--- config.mk ---
export PLATFORM = ihp-sg13g2
export DESIGN_NAME = multicycle_control
export DESIGN_NICKNAME = d
export VERILOG_FILES = /design/src/rtl/multicycle_control.sv
export SDC_FILE = /design/constraint.sdc
export NUM_CORES = 1
export LEC_CHECK = 0
export ABC_CLOCK_PERIOD_IN_PS = 1870
export BUFFER_PORTS_ARGS = -buffer_cell sg13g2_buf_4
export CORE_AREA = 25 25 88 91
export CTS_CLUSTER_SIZE = 8
export DETAILED_ROUTE_END_ITERATION = 8
export DIE_AREA = 0 0 113 116
export SLEW_MARGIN = 15
export SYNTH_ARGS = -nofsm -noshare
export SYNTH_HDL_FRONTEND = slang
export SYNTH_SLANG_ARGS = --single-unit
--- constraint.sdc ---
create_clock -name clk_i -period 1.87 [get_ports clk_i]
set_input_delay 0.187 -clock clk_i [delete_from_list [all_inputs] [get_ports clk_i]]
set_output_delay 0.187 -clock clk_i [all_outputs]
set_load 0.005 [all_outputs]
--- src/rtl/multicycle_control.sv ---
// ---------------------------------------------------------------------------
// multicycle_control
//
// Control unit for the multicycle RV32I datapath. It is a Moore FSM that
// decodes the latched instruction fields and drives every datapath select
// and write enable. It also contains the ALU decoder, which produces the
// 3-bit operation code, and the immediate-format decoder. The ALU Zero flag
// is folded into the PC write enable while a branch is resolving.
//
// Build option:
//   MC_BNE_EN  when defined, bne (funct3 = 001) is executed alongside beq.
//              When undefined, only beq is a legal branch.
//
// Ports:
//   clk_i         clock; all state changes on the rising edge
//   rst_i         synchronous active-high reset
//   Op_i          instr[6:0] opcode
//   Funct3_i      instr[14:12]
//   Funct7b5_i    instr[30]
//   Zero_i        ALU result == 0 flag
//   PCWrite_o     PC register enable
//   AdrSrc_o      memory address mux (0 = PC, 1 = ALUOut)
//   MemWrite_o    data memory write enable
//   IRWrite_o     instruction register / OldPC enable
//   ResultSrc_o   result mux (00 = ALUOut, 01 = Data, 10 = ALUResult)
//   ALUSrcA_o     ALU A mux (00 = PC, 01 = OldPC, 10 = rs1)
//   ALUSrcB_o     ALU B mux (00 = rs2, 01 = ImmExt, 10 = constant 4)
//   ALUControl_o  ALU op (000 add, 001 sub, 010 and, 011 or, 101 slt)
//   ImmSrc_o      immediate format (00 I, 01 S, 10 B, 11 J)
//   RegWrite_o    register file write enable
//   Illegal_o     one-cycle pulse in DECODE for an unsupported instruction
//
// States:
//   state     | meaning
//   ----------+-------------------------------------------------------------
//   FETCH     | read instruction at PC, PC <= PC + 4
//   DECODE    | read registers, precompute branch/jump target in ALUOut
//   MEMADR    | compute load/store address rs1 + imm
//   MEMREAD   | read data memory at ALUOut
//   MEMWB     | write loaded data to rd
//   MEMWRITE  | write rs2 to data memory at ALUOut
//   EXECR     | R-type ALU operation rs1 op rs2
//   EXECI     | I-type ALU operation rs1 op imm
//   ALUWB     | write ALUOut to rd
//   BRANCH    | compare rs1 - rs2, load PC with target if taken
//   JAL       | PC <= target, ALU computes OldPC + 4 for the link value
// ---------------------------------------------------------------------------
module multicycle_control (
    input  logic       clk_i,
    input  logic       rst_i,
    input  logic [6:0] Op_i,
    input  logic [2:0] Funct3_i,
    input  logic       Funct7b5_i,
    input  logic       Zero_i,
    output logic       PCWrite_o,
    output logic       AdrSrc_o,
    output logic       MemWrite_o,
    output logic       IRWrite_o,
    output logic [1:0] ResultSrc_o,
    output logic [1:0] ALUSrcA_o,
    output logic [1:0] ALUSrcB_o,
    output logic [2:0] ALUControl_o,
    output logic [1:0] ImmSrc_o,
    output logic       RegWrite_o,
    output logic       Illegal_o
);

    localparam logic [6:0] OP_LW  = 7'b0000011;
    localparam logic [6:0] OP_SW  = 7'b0100011;
    localparam logic [6:0] OP_R   = 7'b0110011;
    localparam logic [6:0] OP_I   = 7'b0010011;
    localparam logic [6:0] OP_BR  = 7'b1100011;
    localparam logic [6:0] OP_JAL = 7'b1101111;

    localparam logic [2:0] F3_BEQ = 3'b000;
    localparam logic [2:0] F3_BNE = 3'b001;

    typedef enum logic [3:0] {
        S_FETCH    = 4'd0,
        S_DECODE   = 4'd1,
        S_MEMADR   = 4'd2,
        S_MEMREAD  = 4'd3,
        S_MEMWB    = 4'd4,
        S_MEMWRITE = 4'd5,
        S_EXECR    = 4'd6,
        S_EXECI    = 4'd7,
        S_ALUWB    = 4'd8,
        S_BRANCH   = 4'd9,
        S_JAL      = 4'd10
    } state_t;

    state_t     state_q;
    state_t     state_d;

    logic       pc_update;
    logic       branch;
    logic       adr_src;
    logic       mem_write;
    logic       ir_write;
    logic       reg_write;
    logic       illegal;
    logic [1:0] result_src;
    logic [1:0] alu_src_a;
    logic [1:0] alu_src_b;
    logic [1:0] alu_op;
    logic [2:0] alu_control;
    logic [1:0] imm_src;

    logic       br_funct_ok;
    logic       take;

    // Which branch flavours are legal, and how Zero maps to "taken".
`ifdef MC_BNE_EN
    assign br_funct_ok = (Funct3_i == F3_BEQ) || (Funct3_i == F3_BNE);
    assign take        = (Funct3_i == F3_BNE) ? ~Zero_i : Zero_i;
`else
    assign br_funct_ok = (Funct3_i == F3_BEQ);
    assign take        = Zero_i;
`endif

    // -----------------------------------------------------------------------
    // State register
    // -----------------------------------------------------------------------
    always_ff @(posedge clk_i) begin
        if (rst_i) begin
            state_q <= S_FETCH;
        end else begin
            state_q <= state_d;
        end
    end

    // -----------------------------------------------------------------------
    // Next state and state-decoded controls
    // -----------------------------------------------------------------------
    always_comb begin
        state_d    = state_q;
        pc_update  = 1'b0;
        branch     = 1'b0;
        adr_src    = 1'b0;
        mem_write  = 1'b0;
        ir_write   = 1'b0;
        reg_write  = 1'b0;
        illegal    = 1'b0;
        result_src = 2'b00;
        alu_src_a  = 2'b00;
        alu_src_b  = 2'b00;
        alu_op     = 2'b00;

        case (state_q)
            S_FETCH: begin
                adr_src    = 1'b0;
                ir_write   = 1'b1;
                alu_src_a  = 2'b00;
                alu_src_b  = 2'b10;
                alu_op     = 2'b00;
                result_src = 2'b10;
                pc_update  = 1'b1;
                state_d    = S_DECODE;
            end

            S_DECODE: begin
                // OldPC + imm lands in ALUOut for a later branch or jump.
                alu_src_a = 2'b01;
                alu_src_b = 2'b01;
                alu_op    = 2'b00;
                case (Op_i)
                    OP_LW, OP_SW: state_d = S_MEMADR;
                    OP_R:         state_d = S_EXECR;
                    OP_I:         state_d = S_EXECI;
                    OP_JAL:       state_d = S_JAL;
                    OP_BR: begin
                        if (br_funct_ok) begin
                            state_d = S_BRANCH;
                        end else begin
                            state_d = S_FETCH;
                            illegal = 1'b1;
                        end
                    end
                    default: begin
                        state_d = S_FETCH;
                        illegal = 1'b1;
                    end
                endcase
            end

            S_MEMADR: begin
                alu_src_a = 2'b10;
                alu_src_b = 2'b01;
                alu_op    = 2'b00;
                // Only lw and sw reach here; opcode bit 5 separates them.
                state_d   = Op_i[5] ? S_MEMWRITE : S_MEMREAD;
            end

            S_MEMREAD: begin
                result_src = 2'b00;
                adr_src    = 1'b1;
                state_d    = S_MEMWB;
            end

            S_MEMWB: begin
                result_src = 2'b01;
                reg_write  = 1'b1;
                state_d    = S_FETCH;
            end

            S_MEMWRITE: begin
                result_src = 2'b00;
                adr_src    = 1'b1;
                mem_write  = 1'b1;
                state_d    = S_FETCH;
            end

            S_EXECR: begin
                alu_src_a = 2'b10;
                alu_src_b = 2'b00;
                alu_op    = 2'b10;
                state_d   = S_ALUWB;
            end

            S_EXECI: begin
                alu_src_a = 2'b10;
                alu_src_b = 2'b01;
                alu_op    = 2'b10;
                state_d   = S_ALUWB;
            end

            S_ALUWB: begin
                result_src = 2'b00;
                reg_write  = 1'b1;
                state_d    = S_FETCH;
            end

            S_JAL: begin
                alu_src_a  = 2'b01;
                alu_src_b  = 2'b10;
                alu_op     = 2'b00;
                result_src = 2'b00;
                pc_update  = 1'b1;
                state_d    = S_ALUWB;
            end

            S_BRANCH: begin
                alu_src_a  = 2'b10;
                alu_src_b  = 2'b00;
                alu_op     = 2'b01;
                result_src = 2'b00;
                branch     = 1'b1;
                state_d    = S_FETCH;
            end

            default: begin
                state_d = S_FETCH;
            end
        endcase
    end

    // -----------------------------------------------------------------------
    // ALU decoder
    // -----------------------------------------------------------------------
    always_comb begin
        alu_control = 3'b000;
        case (alu_op)
            2'b00: alu_control = 3'b000;
            2'b01: alu_control = 3'b001;
            2'b10: begin
                case (Funct3_i)
                    // Only R-type (opcode bit 5 set) can encode sub.
                    3'b000:  alu_control = (Op_i[5] & Funct7b5_i) ? 3'b001 : 3'b000;
                    3'b010:  alu_control = 3'b101;
                    3'b110:  alu_control = 3'b011;
                    3'b111:  alu_control = 3'b010;
                    default: alu_control = 3'b000;
                endcase
            end
            default: alu_control = 3'b000;
        endcase
    end

    // -----------------------------------------------------------------------
    // Immediate format decoder
    // -----------------------------------------------------------------------
    always_comb begin
        imm_src = 2'b00;
        case (Op_i)
            OP_LW, OP_I: imm_src = 2'b00;
            OP_SW:       imm_src = 2'b01;
            OP_BR:       imm_src = 2'b10;
            OP_JAL:      imm_src = 2'b11;
            default:     imm_src = 2'b00;
        endcase
    end

    // -----------------------------------------------------------------------
    // Outputs. Write enables are masked while reset is held so that an
    // instruction interrupted by reset cannot commit anything in that cycle.
    // -----------------------------------------------------------------------
    assign PCWrite_o    = ~rst_i & (pc_update | (branch & take));
    assign IRWrite_o    = ~rst_i & ir_write;
    assign MemWrite_o   = ~rst_i & mem_write;
    assign RegWrite_o   = ~rst_i & reg_write;
    assign Illegal_o    = ~rst_i & illegal;

    assign AdrSrc_o     = adr_src;
    assign ResultSrc_o  = result_src;
    assign ALUSrcA_o    = alu_src_a;
    assign ALUSrcB_o    = alu_src_b;
    assign ALUControl_o = alu_control;
    assign ImmSrc_o     = imm_src;

endmodule
# After elaboration in Yosys (flattened, before gate mapping)
# Index checks and enable logic that the tools add are counted.
dict set report op_classes {
  addsub 0
  n_mul 0
  div_mod_pow 0
  order_cmp 0
  n_eq_ne 21
  shift 0
  n_mux 21
  bitwise_logic 9
  reduce_logical 12
}
# operator count
set op_table {}
lappend op_table {{one-hot mux 4 bit (5 select lines)} 2}
lappend op_table {{== test 4 x 3 -> 1 bit, second input constant} 4}
lappend op_table {{one-hot mux 2 bit (2 select lines)} 4}
lappend op_table {{== test 7 x 6 -> 1 bit, second input constant} 2}
lappend op_table {{== test 7 bit, second input constant} 2}
lappend op_table {{== test 4 bit, second input constant} 3}
lappend op_table {{one-hot mux 3 bit (4 select lines)} 1}
lappend op_table {{OR reduction 2 bit} 6}
lappend op_table {{two-way mux 1 bit} 9}
lappend op_table {{== test 4 x 2 -> 1 bit, second input constant} 2}
lappend op_table {{bitwise AND 1 bit} 7}
lappend op_table {{== test 7 x 2 -> 1 bit, second input constant} 1}
lappend op_table {{== test 7 x 5 -> 1 bit, second input constant} 1}
lappend op_table {{== test 3 bit, second input constant} 2}
lappend op_table {{one-hot mux 2 bit (3 select lines)} 1}
lappend op_table {{one-hot mux 3 bit (2 select lines)} 1}
lappend op_table {{OR reduction 3 bit} 2}
lappend op_table {{OR reduction 5 bit} 1}
lappend op_table {{== test 4 x 1 -> 1 bit, second input constant} 1}
lappend op_table {{logical NOT 4 bit} 1}
lappend op_table {{two-way mux 4 bit} 1}
lappend op_table {{OR reduction 4 bit} 1}
lappend op_table {{== test 3 x 2 -> 1 bit, second input constant} 1}
lappend op_table {{logical NOT 3 bit} 1}
lappend op_table {{6 further kinds} 6}
dict set report word_totals {
  ff_bits 4
  latch_bits 0
  mem_bits_rw 0
  rom_bits 0
  inputBits 14
  out_inout_bits 17
  word_cells 64
  n_memories 0
}

# Logic depth before layout (Yosys ltp)
# Gate-level depths: netlist of the first run.
dict set report depth {
  word_depth 5
  ltp_mapped 5
  ltp_nobuf 4
}

# Worst setup path before layout of the first run
# Ideal clock, no wire load.
dict set report synth_timing {
  path_kind {input to output}
  from {input Op_i[5]}
  to {output ImmSrc_o[0]}
  arrival_time_ns 0.630
  t_required_ns 1.683
  path_slack_ns 1.053
  stages 4
  path_cell_list {nor2b_2 and4_2 a21oi_1 nor2b_1}
}
dict set report synth_via {
  elab_chain_len 2
}
# element line
set synth_lines {}
lappend synth_lines {{start, declared} 51} ;# input logic [6:0] Op_i,
lappend synth_lines {{== test 7 bit or == test 7 x 6 -> 1 bit (tied branches)} 284} ;# case (Op_i)
lappend synth_lines {{one-hot mux 2 bit (3 select lines) *} 284}
lappend synth_lines {{end, declared} 63} ;# output logic [1:0] ImmSrc_o,
# Mark *: on every way between the ends. The rest lies on a longest branch, timed or not.

# Worst setup path in the final report of the first run
dict set report layout_timing {
  from {register state_q[0]}
  to {output Illegal_o}
}
dict set report layout_via {
  elab_chain_len 3
}
# element line
set layout_lines {}
lappend layout_lines {{start, declared} 92} ;# state_t state_q;
lappend layout_lines {{start signal, assigned} 128} ;# state_q <= state_d;
lappend layout_lines {{== test 4 x 1 -> 1 bit} 149} ;# case (state_q)
lappend layout_lines {{two-way mux 1 bit} 149}
lappend layout_lines {{bitwise AND 1 bit} 301} ;# assign Illegal_o = ~rst_i & illegal;
lappend layout_lines {{end, declared} 65} ;# output logic Illegal_o
# No other way between the ends.

==> results.cfg, run 1 <==
[outcome]
status = complete, no violations

[timing]
tightest_slew_ns = 0.175
fin_crit_sh = 0.714
fmax_ghz = 0.749
drv_fanout = 0
setup_violations = 0
fin_crit_ns = 1.34
maxSlewViolCount = 0
clock_skew_ns = 0.00106
setup_tns_ns = 0
rsz0062_at_grt = false
hold_viol = 0
setup_ws_ns = 0.534
slew_headroom = 0.930

[clock_network]
root_buffer = buf_2
cts_hold_buffers = 0
cts_setup_buffers = 0
clk_latency_ns = 0.14
cts_buffers = 3
cts_tree = done
cts.clk_slew.worst_paths_ns = 0.03
clock-sinks = 4
ctsResizeCount = 0
htree_levels = 1
clockBufferDepth = 2

[logic_synthesis]
ys_seq_area_frac = 0.202
syn_inst = 79
yosysTopAreaCellShare = 0.202
yosysMostFrequentCell = o21ai_1
synth-seq-cells = 4
ys.flop_type = dfrbpq_1
synth_top_area_cell = dfrbpq_1
postSynthAreaPerCell_um2 = 12.3
yosys_warnings = 1
yosysUniqueCellTypes = 28
synth_common_cells = o21ai_1 (8), nor2_1 (7)
synthesis.area_um2 = 969
synth.area.top_cells = dfrbpq_1 (20%), o21ai_1 (7.5%), buf_8 (7.3%), xnor2_1 (6.0%), a21oi_1 (5.6%)

[global_route]
grt_pass1_wl_um = 4260
grt_max_degree = 9
grt_pass1_vias = 663
antenna_found_initial = 0
overflow = 0
grtUsageTotal = 0.0298

[power_and_ir_drop]
pwr-share-seq = 0.512
switching_share = 0.213
ir_drop_mv = 1.63
p_per_area_mw_per_mm2 = 168
power.share.combinational = 0.258
power.total_uw = 234
p_int_uw = 184
power_switching_uw = 49.8
p_clk_frac = 0.230
power_leakage_nw = 170

[layout]
final_util = 0.348
fill_cells = 283
stdcell_count = 115
largest_reg_flops = 4
largest-register = state_q
n_antenna_cell = 0
drive_gt1_frac = 0.348
reg.largest.list = state_q (4)
layout.nets = 131
syn_to_final_growth_pct = 44.2

[floorplan]
rows = 17
dieArea_mm2 = 0.0131
design.portCount = 31
die_w_um = 113
start_util = 0.242
taps = 0
core_mm2 = 0.00401
die_h_um = 116

[drt]
drt_iter0_markers = 62
vias_per_cell = 5.57
dr.pass1.iters = 4
ant_nets = 0
wl_per_cell_um = 23.3
route.vias.total = 641
finalWirelength_um = 2680
drc = 0

[job]
maxCapViolations = 0

[setup_path]
path_max_fanout = 8
worst_setup_path_start_kind = flop
cpMaxStageDelayCell = dfrbpq_1
crit_chain = buf_1 -> nor2b_1 -> nand2_1 -> nor2_1 -> and2_1 -> buf_4
cp.arrival_ns = 1.15
cp-end-kind = output port
cpPeakStageDelay_ns = 0.25
cp_data_required_time_ns = 1.68
worstSetupPathType = flop to output port

[placement]
dp_hpwl_um = 2350
placed_cells = 112
place_ws_ns = 0.706
port_buffers = 30
gp_congestion = 0.528

[worst_hold_path]
min_path_type = input pin to flop
[worst paths after layout]
| kind | endpoint | startpoint | depth (start not counted) | slack [ns] |
|---|---|---|---|---|
| worst min-delay path | state_q[0] | Op_i[4] | 3 | 0.25 |
| worst max-delay path | Illegal_o | state_q[0] | 6 | 0.53 |
| worst max register to register | state_q[3] | state_q[0] | 4 | 0.86 |
| worst min register to register | state_q[1] | state_q[2] | 3 | 0.45 |
[final cells by class]
type / instances / area [µm²] / share of cell area
inverters: 6 / 32.7 / 0.0234
flip-flops and latches: 4 / 196 / 0.140
clock buffers: 3 / 27.2 / 0.0195
multi-input cells: 63 / 639 / 0.457
tie cells: 4 / 29.0 / 0.0208
repair buffers: 35 / 474 / 0.339
[logic make-up (layout without fill, tap and decap cells)]
logic type / Yosys count / after routing / synth area share
XOR/XNOR: 4 / 4 / 0.0599
AO/OA/AOI/OAI: 18 / 18 / 0.183
buffers and inverters: 11 / 44 / 0.131
flip-flops: 4 / 4 / 0.202
other: 1 / 4 / 0.00749
AND/OR/NAND/NOR: 41 / 41 / 0.416
[layer usage]
layer | track usage | wire (µm) | up-vias
Metal5 | 0 | 0 | -
Metal4 | 0 | 18 | 0
Metal1 | - | - | 348
Metal3 | 0.0507 | 1320 | 10
Metal2 | 0.0703 | 1340 | 283
[power groups by stage]
stage | Sequential (mW) | Clock [mW] | Combinational (mW)
after floorplan | 0.120 | 0 | 0.0271
after global placement | 0.121 | 0 | 0.0608
after detailed placement | 0.121 | 0 | 0.0611
after CTS | 0.120 | 0.0561 | 0.0615
after global routing | 0.120 | 0.0640 | 0.0670
final | 0.120 | 0.0537 | 0.0604
[cell usage in the layout, fill, tap and decap left out, drive strengths merged, types with 5 or more instances in the layout]
cell type	count
o21ai	8
nor2b	5
a21oi	7
buf	38
nand3	6
nor2	7
nor3	7
inv	6
[critical path, delay by kind of cell, from the launching register on]
kind          cells  cell delay, ns
simple gates      4            0.49
flops             1            0.25
buf+inv           2            0.25
[through the flow]
stage | hold WS [ns] | area, µm²
floorplan | 0.301 | 991
global placement | 0.394 | 1370
detailed placement | 0.399 | 1370
CTS | 0.250 | 1400
global route | 0.268 | 1400
finish | 0.253 | 1400
No activity file was read; power rests on OpenSTA's default activity.
==> inputs of run 2 (changes only) <==
--- a/config.mk
+++ b/config.mk
@@ -5,7 +5,7 @@
 export SDC_FILE = /design/constraint.sdc
 export NUM_CORES = 1
 export LEC_CHECK = 0
-export ABC_CLOCK_PERIOD_IN_PS = 1870
+export ABC_CLOCK_PERIOD_IN_PS = 1400
 export BUFFER_PORTS_ARGS = -buffer_cell sg13g2_buf_4
 export CORE_AREA = 25 25 88 91
 export CTS_CLUSTER_SIZE = 8
==> constraint.sdc (replaced) <==
create_clock -name clk_i -period 1.4 [get_ports clk_i]
set_input_delay 0.14 -clock clk_i [delete_from_list [all_inputs] [get_ports clk_i]]
set_output_delay 0.14 -clock clk_i [all_outputs]
set_load 0.005 [all_outputs]
==> results.cfg, run 2 (synthesis results as in run 1) <==
[placement]
port_buffers = 30
placed_cells = 113
dp_hpwl_um = 2440
gp_congestion = 0.532

[setup_path]
path_max_fanout = 8
cpPeakStageDelay_ns = 0.25
crit_chain = buf_2 -> nor2b_1 -> nand2_1 -> nor2_1 -> and2_1 -> buf_4
reg2reg_slack_ns = 0.44
worstSetupPathType = flop to output port
worst_setup_path_start_kind = flop
regToRegStartpoint = state_q[3]
cp.arrival_ns = 1.07
rr_worst_depth = 5
cp_data_required_time_ns = 1.26
cpMaxStageDelayCell = dfrbpq_1
cp-end-kind = output port
rr_endpoint = state_q[3]

[floorplan]
dieArea_mm2 = 0.0131
core_mm2 = 0.00401
design.portCount = 31
die_w_um = 113
die_h_um = 116
taps = 0
rows = 17
start_util = 0.242

[drt]
route.vias.total = 633
finalWirelength_um = 2820
wl_per_cell_um = 24.3
vias_per_cell = 5.46
drt_iter0_markers = 51
ant_nets = 0
dr.pass1.iters = 4
drc = 0

[timing]
fin_crit_ns = 1.21
clock_skew_ns = 0.000851
hold_viol = 0
fin_crit_sh = 0.868
fmax_ghz = 0.823
maxSlewViolCount = 0
setup_violations = 0
rsz0062_at_grt = false
tightest_slew_ns = 0.166
setup_tns_ns = 0
drv_fanout = 0
hold_ws_ns = 0.205
slew_headroom = 0.934

[clock_network]
cts_tree = done
clock-sinks = 4
ctsResizeCount = 0
cts_buffers = 3
clk_latency_ns = 0.13
clockBufferDepth = 2
htree_levels = 1
cts_setup_buffers = 0
cts.clk_slew.worst_paths_ns = 0.03
root_buffer = buf_2
cts_hold_buffers = 0

[job]
maxCapViolations = 0

[outcome]
status = complete, no violations

[worst_hold_path]
worstHoldEndpoint = state_q[2]
min_from = Op_i[4]
whs_path_depth = 3
min_path_type = input pin to flop

[global_route]
grt_pass1_vias = 675
antenna_found_initial = 0
grt_pass1_wl_um = 4440
grt_max_degree = 9
grtUsageTotal = 0.0311
overflow = 0

[layout]
final_common_cell = buf_4
stdcell_count = 116
reg.largest.list = state_q (4)
largest_reg_flops = 4
largest-register = state_q
drive_gt1_frac = 0.345
layout.cells.most_common_list = buf_4 (30), o21ai_1 (8), nor2_1 (7)
n_antenna_cell = 0
syn_to_final_growth_pct = 44.9
layout.nets = 132

[power_and_ir_drop]
p_per_area_mw_per_mm2 = 222
power_leakage_nw = 169
ir_drop_mv = 3.83
power.total_uw = 311
==> run 2: final cells by class <==
class                           instances  area, µm²
Fill cell                             283       2610
Multi-Input combinational cell         63        639
Timing Repair Buffer                   36        481
Sequential cell                         4        196
Inverter                                6       32.7
Tie cell                                4       29.0
Clock buffer                            3       27.2
==> run 2: per-stage QoR <==
step / area [µm²] / setup slack [ns] / utilization
after floorplan: 991 / 0.636 / -
after global placement: 1380 / 0.388 / 0.343
after detailed placement: 1380 / 0.352 / 0.343
after CTS: 1400 / 0.175 / 0.350
after global routing: 1400 / 0.0736 / 0.350
final: 1400 / 0.185 / 0.350
==> run 2: worst max-delay path by stage <==
stage,slack (ns),endpoint,start,cells past startpoint
global placement,0.39,Illegal_o,state_q[1],6
global route,0.07,Illegal_o,state_q[1],6
detailed placement,0.35,Illegal_o,state_q[1],6
floorplan,0.64,Illegal_o,state_q[3],5
finish,0.19,Illegal_o,state_q[1],6
CTS,0.18,Illegal_o,state_q[1],6
==> run 2: critical path: cells and delay by family, from the launching register on <==
kind	cells	cell delay (ns)
buffers and inverters	2	0.24
flip-flops	1	0.25
AND/OR/NAND/NOR	4	0.46
==> run 2: power by group <==
| part | internal [mW] | total [mW] | switching (mW) |
|---|---|---|---|
| logic | 0.0477 | 0.0836 | 0.0359 |
| clock network | 0.0417 | 0.0689 | 0.0271 |
| registers | 0.157 | 0.159 | 0.00150 |
| total | 0.247 | 0.311 | 0.0645 |
==> run 2: per-layer routing <==
| metal | part of all wire | wire length [µm] | track usage |
|---|---|---|---|
| Metal2 | 0.56 | 1560 | 0.0809 |
| Metal5 | 0 | 0 | 0 |
| Metal4 | 0.0089 | 25 | 0 |
| Metal3 | 0.44 | 1230 | 0.0468 |
==> inputs of run 3 (changes only) <==
--- a/config.mk
+++ b/config.mk
@@ -5,12 +5,13 @@
 export SDC_FILE = /design/constraint.sdc
 export NUM_CORES = 1
 export LEC_CHECK = 0
+export ABC_AREA = 1
 export ABC_CLOCK_PERIOD_IN_PS = 1400
 export BUFFER_PORTS_ARGS = -buffer_cell sg13g2_buf_4
-export CORE_AREA = 25 25 88 91
+export CORE_AREA = 22 22 85 88
 export CTS_CLUSTER_SIZE = 8
 export DETAILED_ROUTE_END_ITERATION = 8
-export DIE_AREA = 0 0 113 116
+export DIE_AREA = 0 0 107 110
 export SLEW_MARGIN = 15
 export SYNTH_ARGS = -nofsm -noshare
 export SYNTH_HDL_FRONTEND = slang
==> results.cfg, run 3 <==
[outcome]
status = complete, no violations

[logic_synthesis]
postSynthAreaPerCell_um2 = 10.2
synth_common_cells = nor2_1 (16), nand2_1 (14), inv_1 (12)
syn_inst = 86
synth.area.top_cells = dfrbpq_1 (22%), nor2_1 (13%), nand2_1 (12%), nand3_1 (8.2%), inv_1 (7.4%)
synthesis.area_um2 = 880
synth_top_area_cell = dfrbpq_1
yosys_warnings = 1
yosysMostFrequentCell = nor2_1
ys.flop_type = dfrbpq_1
yosysTopAreaCellShare = 0.223
synth-seq-cells = 4
ys_seq_area_frac = 0.223
yosysUniqueCellTypes = 21

[drt]
route.vias.total = 615
dr.pass1.iters = 3
drc = 0
vias_per_cell = 5.04
finalWirelength_um = 2590
ant_nets = 0
drt_iter0_markers = 52
wl_per_cell_um = 21.3

[global_route]
grt_pass1_vias = 636
grt_pass1_wl_um = 4070
overflow = 0
grtUsageTotal = 0.0323
grt_max_degree = 8
antenna_found_initial = 0

[power_and_ir_drop]
ir_drop_mv = 3.30
p_per_area_mw_per_mm2 = 224
power_leakage_nw = 172

[timing]
maxSlewViolCount = 0
setup_tns_ns = 0
rsz0062_at_grt = false
slew_headroom = 0.907
fin_crit_ns = 1.16
clock_skew_ns = 0.00114
hold_viol = 0
fin_crit_sh = 0.831
fmax_ghz = 0.859
tightest_slew_ns = 0.233
hold_ws_ns = 0.235
drv_fanout = 0
setup_violations = 0

[clock_network]
cts.clk_slew.worst_paths_ns = 0.03
ctsResizeCount = 0
cts_tree = done
clk_latency_ns = 0.13
clockBufferDepth = 2
clock-sinks = 4
htree_levels = 1
cts_setup_buffers = 0
cts_buffers = 3
cts_hold_buffers = 0
root_buffer = buf_2

[setup_path]
cp_data_required_time_ns = 1.26
cp-end-kind = output port
cpPeakStageDelay_ns = 0.24
crit_chain = inv_8 -> nor2_2 -> inv_1 -> nor2_2 -> nand4_1 -> a21oi_1 -> buf_4
reg2reg_slack_ns = 0.44
crit_path_frequent_cell = nor2_2
path_max_fanout = 7
rr_worst_depth = 8
regToRegStartpoint = state_q[0]
worst_setup_path_start_kind = flop
crit_path_end = Illegal_o
rr_endpoint = state_q[0]
cp.arrival_ns = 1.02
worstSetupPathType = flop to output port
cpMaxStageDelayCell = dfrbpq_1
startpoint = state_q[0]

[floorplan]
taps = 0
dieArea_mm2 = 0.0118
start_util = 0.218
core_mm2 = 0.00404
die_h_um = 110
rows = 17
design.portCount = 31
die_w_um = 107

[worst_hold_path]
min_path_type = input pin to flop

[layout]
reg.largest.list = state_q (4)
largest_reg_flops = 4
syn_to_final_growth_pct = 55.1
layout.nets = 138
layout.cells.most_common_list = buf_4 (30), nor2_1 (16), nand2_1 (14)
largest-register = state_q
fill_cells = 295
n_antenna_cell = 0
final_common_cell = buf_4
drive_gt1_frac = 0.336
final_util = 0.338

[placement]
port_buffers = 30
gp_congestion = 0.472
dp_hpwl_um = 2400

[job]
maxCapViolations = 0
## run 3: logic make-up (layout without fill, tap and decap cells)
| kind of cell | after synthesis | after routing | synth area share |
|---|---|---|---|
| flip-flops | 4 | 4 | 0.223 |
| AND/OR/NAND/NOR | 59 | 59 | 0.579 |
| buffers and inverters | 14 | 47 | 0.103 |
| other | 1 | 4 | 0.00825 |
| AO/OA/AOI/OAI | 8 | 8 | 0.0866 |
## run 3: worst max-delay path, delay by kind of cell, from the launching register on
| kind | cells | cell delay (ns) |
|---|---|---|
| AOI/OAI and AO/OA | 1 | 0.09 |
| buffers and inverters | 3 | 0.24 |
| DFF | 1 | 0.24 |
| and+or+nand+nor | 3 | 0.34 |
## run 3: worst min-delay path by stage
stage / from / end / cells past startpoint
after global placement: rst_i / state_q[0] / 3
after global routing: rst_i / state_q[0] / 3
final: rst_i / state_q[0] / 3
after CTS: rst_i / state_q[0] / 3
after detailed placement: rst_i / state_q[0] / 3
after floorplan: rst_i / state_q[0] / 2
## run 3: final cells by class
cell class	count	area, µm²	area share
multi-input combinational	67	586	0.430
tie	4	29.0	0.0213
clock buffer	3	27.2	0.0199
timing repair buffer	30	435	0.319
sequential	4	196	0.144
inverter	14	90.7	0.0665
## run 3: per-layer routing
metal / routed length, µm / global-route usage
Metal2: 1580 / 0.0927
Metal4: 6 / 0
Metal5: 0 / 0
Metal3: 1010 / 0.0420
## run 3: stage by stage
stage	instances	area, µm²	worst slack (ns)	power, mW
after detailed placement	119	1340	0.387	0.240
after global routing	122	1360	0.141	0.321
final	122	1360	0.236	0.306
after global placement	119	1340	0.445	0.239
after CTS	122	1360	0.237	0.308
after floorplan	89	902	0.599	0.191
## run 3: power breakdown
part           internal, mW  switching [mW]  total [mW]
Combinational        0.0440          0.0346      0.0786
Clock                0.0417          0.0257      0.0675
Sequential            0.157         0.00235       0.160
Total                 0.243          0.0626       0.306
